<file path="src/rtl/shift_unit_seq.sv">
// Sequential shift/rotate unit: loads an operand on start, then applies one
// shift or rotate step per clock for a programmed number of steps.
module shift_unit_seq #(
  parameter int WIDTH = 8,
  parameter int AMT_W = 4
) (
  input  logic             clk,
  input  logic             rst,
  input  logic             start,
  input  logic [2:0]       mode,
  input  logic [AMT_W-1:0] amt,
  input  logic [WIDTH-1:0] x,
  output logic [WIDTH-1:0] f,
  output logic             cout,
  output logic             busy,
  output logic             done
);

  typedef enum logic [1:0] {IDLE, SHIFT, DONE} state_t;

  state_t           state, state_nxt;
  logic [AMT_W-1:0] cnt;
  logic [2:0]       mode_r;
  logic             accept;
  logic [WIDTH:0]   step_res;

  // One step of the selected operation; result is {cout, f}.
  // Reserved modes hold both f and cout.
  function automatic logic [WIDTH:0] step_op(input logic [2:0] op,
                                             input logic [WIDTH-1:0] v,
                                             input logic c);
    case (op)
      3'b000:  step_op = {v[WIDTH-1], v[WIDTH-2:0], 1'b0};
      3'b001:  step_op = {v[0], 1'b0, v[WIDTH-1:1]};
      3'b010:  step_op = {v[0], v[WIDTH-1], v[WIDTH-1:1]};
      3'b011:  step_op = {v[WIDTH-1], v[WIDTH-2:0], v[WIDTH-1]};
      3'b100:  step_op = {v[0], v[0], v[WIDTH-1:1]};
      default: step_op = {c, v};
    endcase
  endfunction

  assign accept   = start && (state != SHIFT);
  assign step_res = step_op(mode_r, f, cout);
  assign busy     = (state == SHIFT);
  assign done     = (state == DONE);

  always_ff @(posedge clk or posedge rst) begin
    if (rst) state <= IDLE;
    else     state <= state_nxt;
  end

  always_comb begin
    state_nxt = state;
    if (accept) begin
      state_nxt = (amt == '0) ? DONE : SHIFT;
    end else begin
      case (state)
        SHIFT:   if (cnt == AMT_W'(1)) state_nxt = DONE;
        DONE:    state_nxt = IDLE;
        default: state_nxt = state;
      endcase
    end
  end

  // Datapath: load on accepted start, step while shifting, otherwise hold.
  always_ff @(posedge clk or posedge rst) begin
    if (rst) begin
      f      <= '0;
      cout   <= 1'b0;
      cnt    <= '0;
      mode_r <= 3'b000;
    end else if (accept) begin
      f      <= x;
      cout   <= 1'b0;
      cnt    <= amt;
      mode_r <= mode;
    end else if (state == SHIFT) begin
      {cout, f} <= step_res;
      cnt       <= cnt - 1'b1;
    end
  end

endmodule

</file>
<file path="config.mk">
export PLATFORM = ihp-sg13g2
export DESIGN_NAME = shift_unit_seq
export DESIGN_NICKNAME = d
export VERILOG_FILES = /design/src/rtl/shift_unit_seq.sv
export SDC_FILE = /design/constraint.sdc
export NUM_CORES = 1
export LEC_CHECK = 0
export BUFFER_PORTS_ARGS = -buffer_cell sg13g2_buf_2
export CORE_MARGIN = 20
export CORE_UTILIZATION = 49
export CTS_BUF_LIST = sg13g2_buf_4 sg13g2_buf_8 sg13g2_buf_16
export DETAILED_ROUTE_END_ITERATION = 16
export PLACE_DENSITY = 0.77
export SLEW_MARGIN = 40
export SYNTH_ARGS = -nofsm -noshare
export SYNTH_HDL_FRONTEND = slang
export SYNTH_SLANG_ARGS = --single-unit
</file>
<file path="constraint.sdc">
create_clock -name clk -period 0.9 [get_ports clk]
set_input_delay 0.09 -clock clk [delete_from_list [all_inputs] [get_ports clk]]
set_output_delay 0.09 -clock clk [all_outputs]
set_load 0.02 [all_outputs]
</file>
## Word-level counts from Yosys, hierarchy flattened

Cells that the tools add are included.

- Register bits: 18
- Output and inout bits: 11
- Logic and storage cells: 38

- Equality and inequality tests: 10
- Mux-type cells: 11
- $add $sub $neg: 1
- Reduce and logical (&&, ||, !) cells: 10

Operators with widths:

| cell | count |
|---|---|
| 9-bit one-hot mux with 5 select lines | 1 |
| 8-bit 2-to-1 mux | 2 |
| 4-bit 2-to-1 mux | 2 |
| 3-bit by 2-bit equality test with 1-bit output (second input constant) | 2 |
| 2-bit 2-to-1 mux | 3 |
| 6-bit nonzero test | 1 |
| 5-bit nonzero test | 1 |
| 4-bit by 1-bit equality test with 1-bit output (second input constant) | 1 |
| 4-bit zero test | 1 |
| 2-bit one-hot mux with 2 select lines | 1 |
| 2-bit AND reduction | 2 |
| 4-bit by 1-bit subtractor with 4-bit output (second input constant) | 1 |
| 3-bit by 1-bit equality test with 1-bit output (second input constant) | 1 |
| 3-bit equality test (second input constant) | 1 |
| 3-bit zero test | 1 |
| 3-bit by 1-bit != test with 1-bit output (second input constant) | 1 |
| 3-bit AND reduction | 1 |
| 3-bit nonzero test | 1 |
| 2-bit by 1-bit equality test with 1-bit output (second input constant) | 1 |
| 2-bit equality test (second input constant) | 1 |
| 1-bit 2-to-1 mux | 2 |
| 2-bit by 1-bit != test with 1-bit output (second input constant) | 1 |
| 2-bit != test (second input constant) | 1 |
| 2-bit nonzero test | 1 |
| 1-bit logical AND | 1 |

## Longest topological paths before layout

- Word-level depth: 4
- Gate-level depth with buffers: 7

## Worst setup path before layout

OpenSTA, ideal clock, no wires.

- Kind: flip-flop to flip-flop
- From: register mode_r[1]
- To: register f[7]
- Arrival time: 0.784 ns
- Data required time: 0.762 ns
- Cell stages (with the launch flop): 7
- Period minus slack after synthesis: 0.922 ns
- Buffers on the path: 2
- Setup slack: -0.022 ns
- Path through: dfrbpq_1 > buf_8 > or2_1 > a21o_1 > buf_4 > a21o_1 > a221oi_1

- Longest elaborated chain between the ends: 4

Ends and longest elaborated chain:

| what | line | RTL |
|---|---|---|
| start, declared | 23 | `logic [2:0] mode_r;` |
| start signal, assigned | 76 | `mode_r <= mode;` |
| 3-bit equality test (tied with other cells) | 32 | `case (op)` |
| 9-bit one-hot mux with 5 select lines | 32 |  |
| 8-bit 2-to-1 mux | 77 | `end else if (state == SHIFT) begin` |
| 8-bit 2-to-1 mux | 72 | `end else if (accept) begin` |
| end signal, assigned | 78 | `{cout, f} <= step_res;` |
| end, declared | 13 | `output logic [WIDTH-1:0] f,` |

Several ways; a longest one is shown, not always the timed one. The select of a mux whose other input is x is not followed.
A chain may end at the register's enable or synchronous reset.

## Worst setup path in the final report

- From: register mode_r[1]
- To: register f[6]

Same word-level chain as after synthesis.

==> flow_metrics.env <==
export IMPL_tns_ns=-0.208
export IMPL_power_density_nw_per_um2=1820
export IMPL_worst_pin_slew_ns=0.281
export IMPL_clk_latency_ns=0.19
export IMPL_path_clk_slew_ns=0.04
export IMPL_setup_violations=7
export IMPL_antenna_found_initial=0
export IMPL_finalWirelength_um=4950
export IMPL_fp_row_count=16
export IMPL_syn_area_sq_um=2090
export IMPL_whs_ns=0.0557
export IMPL_fin_skew_ns=0.00656
export IMPL_grt_pass1_wl_um=7640
export IMPL_worst_setup_path_start_kind="flip-flop"
export IMPL_grt_overflow=0
export IMPL_drv_fanout=0
export IMPL_placed_area_sq_um=2490
export IMPL_synthMuxAreaShare_pct=1.73
export IMPL_finalMaxSlewViolations=0
export IMPL_irDropWorstVdd_mv=19.1
export IMPL_synth_cells=143
export IMPL_layout_drive_gt1_share_pct=30.4
export IMPL_final_area_sq_um=2710
export IMPL_ant_nets=0
export IMPL_grt_max_degree=9
export IMPL_synth_comb_area_leader="compound AO/OA/AOI/OAI gates"
export IMPL_post_route_util_pct=69.1
export IMPL_grt_pass1_vias=1229
export IMPL_start_util_pct=53.4
export IMPL_drc=0
export IMPL_status="finished with violations"
export IMPL_yosysWarnings=1
export IMPL_synth_seq_area_share_pct=42.1
export IMPL_hold_viol=0
export IMPL_period_share_pct=108
export IMPL_fin_crit_ns=0.971
export IMPL_crit_arrival_ns=1.03
export IMPL_cts_buffer_depth=2
export IMPL_num_io_pins=29
export IMPL_leakage_nw=89.5
export IMPL_first_pass_iters=4
export IMPL_syn_avg_cell_area_sq_um=14.6
export IMPL_ys_ff_latch=18
export IMPL_cts_hold_buf=0
export IMPL_max_slew_margin_pct=88.8
export IMPL_dieArea_sq_um=11100
export IMPL_regToRegStartpoint="mode_r[1]$_DFFE_PP0P_"
export IMPL_critPathLaunch="mode_r[1]$_DFFE_PP0P_"
export IMPL_dpl_hpwl_um=3810
export IMPL_rsz0062_at_grt="yes"
export IMPL_cts_tree="built"
export IMPL_core_sq_um=3920
export IMPL_syn_to_final_growth_pct=29.4
export IMPL_die_h_um=105
export IMPL_maxCapViolCount=0
export IMPL_synth_nets=161
export IMPL_die_w_um=105
export IMPL_via_per_inst=6.00
export IMPL_nWellTaps=0
export IMPL_synth_simple_area_share_pct=17.5
export IMPL_place_congestion=0.522
export IMPL_holdCritStartpoint="mode[0]"
export IMPL_nFillCells=212
export IMPL_violations="negative setup slack"
export IMPL_fin_nets=222
export IMPL_synth_distinct_cells=25
export IMPL_synth_xor_area_share_pct=1.39
export IMPL_critPathMaxFanout=5
export IMPL_htree_levels=2
export IMPL_cts_sinks=18
export IMPL_critPathKind="reg2reg"
export IMPL_io_buffer_count=28
export IMPL_via_count=1225
export IMPL_crit_path_end_kind="flip-flop"
export IMPL_cts_buffers=5
export IMPL_hp_class="in2reg"
export IMPL_drtIter0Drc=92
export IMPL_post_drt_wl_per_cell_um=24.3
export IMPL_grt_usage_pct=6.38
export IMPL_cts_root_buf="buf_4"
export IMPL_crit_required_ns=0.96
export IMPL_diodes=0
export IMPL_synth_compound_area_share_pct=28.9
export IMPL_max_freq_mhz=1030
export IMPL_worst_slack_ns=-0.0708
## report_power, final
| group | total (W) | switching (W) | internal, W |
|---|---|---|---|
| combinational | 0.00257 | 0.00135 | 0.00122 |
| sequential | 0.00196 | 0.000279 | 0.00169 |
| clock | 0.000404 | 0.000193 | 0.000211 |
| total | 0.00494 | 0.00182 | 0.00312 |
## sequential cells by signal (all words and copies together) (netlist names)
signal / flops
state: 2
f: 8
mode_r: 3
cout: 1
cnt: 4
## logic make-up after synthesis
family,Yosys count
AO/OA/AOI/OAI,58
XOR/XNOR,2
buffers and inverters,20
flip-flops,18
multiplexers,2
AND/OR/NAND/NOR,43
## metal layers
metal   global-route usage, %  wire (um)  vias up
Metal3                   9.86       2080       53
Metal4                 0.0448        256        0
Metal2                   16.5       2610      531
Metal1                      -          -      641
Metal5                      0          0        -
## Yosys cell counts
library cell | number | area share [%]
nor2b_1 | 2 | 0.87
a21o_1 | 8 | 4.9
nor3_1 | 2 | 0.87
o21ai_1 | 25 | 11
inv_2 | 1 | 0.35
nand2b_1 | 8 | 3.5
nand3b_1 | 2 | 1.2
nand2_1 | 13 | 4.5
mux2_1 | 2 | 1.7
nand3_1 | 3 | 1.3
buf_8 | 1 | 1.1
a221oi_1 | 8 | 5.5
and2_1 | 3 | 1.3
inv_1 | 8 | 2.1
xor2_1 | 2 | 1.4
dfrbpq_1 | 18 | 42
a21oi_1 | 14 | 6.1
or2_1 | 1 | 0.43
buf_2 | 4 | 1.7
nor2_1 | 7 | 2.4
a22oi_1 | 3 | 1.6
and3_1 | 1 | 0.61
nor4_1 | 1 | 0.52
buf_4 | 3 | 2.1
buf_1 | 3 | 1.0
## cells in the final DEF (no fill, tap or decap), drive strengths merged, types with 2 or more instances in the layout
master,netlist,layout
a221oi,8,8
nor2,7,7
a21o,8,8
nand3b,2,2
nand2,13,13
nor2b,2,2
and2,3,3
dfrbpq,18,18
a22oi,3,3
nand2b,8,8
xor2,2,2
buf,11,70
a21oi,14,14
o21ai,25,25
inv,9,11
nand3,3,3
mux2,2,2
nor3,2,2
## final cells by class
| cell class | count | area [sq um] | area share (%) |
|---|---|---|---|
| clock buffer | 5 | 72.6 | 2.68 |
| clock inverter | 2 | 10.9 | 0.402 |
| inverter | 9 | 54.4 | 2.01 |
| multi-input combinational | 105 | 1080 | 39.7 |
| sequential | 18 | 887 | 32.8 |
| timing repair buffer | 65 | 608 | 22.4 |
## stage by stage
step	power, W	std cells	setup slack, ns
2_1_floorplan	0.00349	143	-0.0117
3_3_place_gp	0.00411	191	-0.0212
4_1_cts	0.00473	202	-0.0322
6_report	0.00494	204	-0.0708
5_1_grt	0.00526	204	-0.103
3_5_place_dp	0.00420	191	-0.0720
## timing repair
| item | in CTS | in global routing |
|---|---|---|
| setup buffers | 4 | 4 |
| gates resized for setup | 12 | 12 |
| setup endpoints to repair | 11 | 13 |
| pin swaps | 7 | 15 |
| hold endpoints to repair | 0 | 0 |
## final timing paths
path                                         endpoint  slack [ns]  cells past startpoint
worst max-delay path                 f[6]$_DFFE_PP0P_       -0.07                      6
worst min-delay path            mode_r[0]$_DFFE_PP0P_        0.06                      3
worst min register to register     cnt[3]$_DFFE_PP0P_        0.31                      2
worst max register to register       f[6]$_DFFE_PP0P_       -0.07                      6
max in group asynchronous            cout$_DFFE_PP0P_        0.54                      3
min in group asynchronous          cnt[0]$_DFFE_PP0P_        0.15                      2
## worst max-delay path: stages, from the launching register on
cell and delay (ns):
dfrbpq_2 0.21, o21ai_1 0.12, buf_2 0.12, buf_1 0.08, nand2b_1 0.06, a221oi_1 0.15, o21ai_1 0.10
Power figures use the tool's default switching activity.
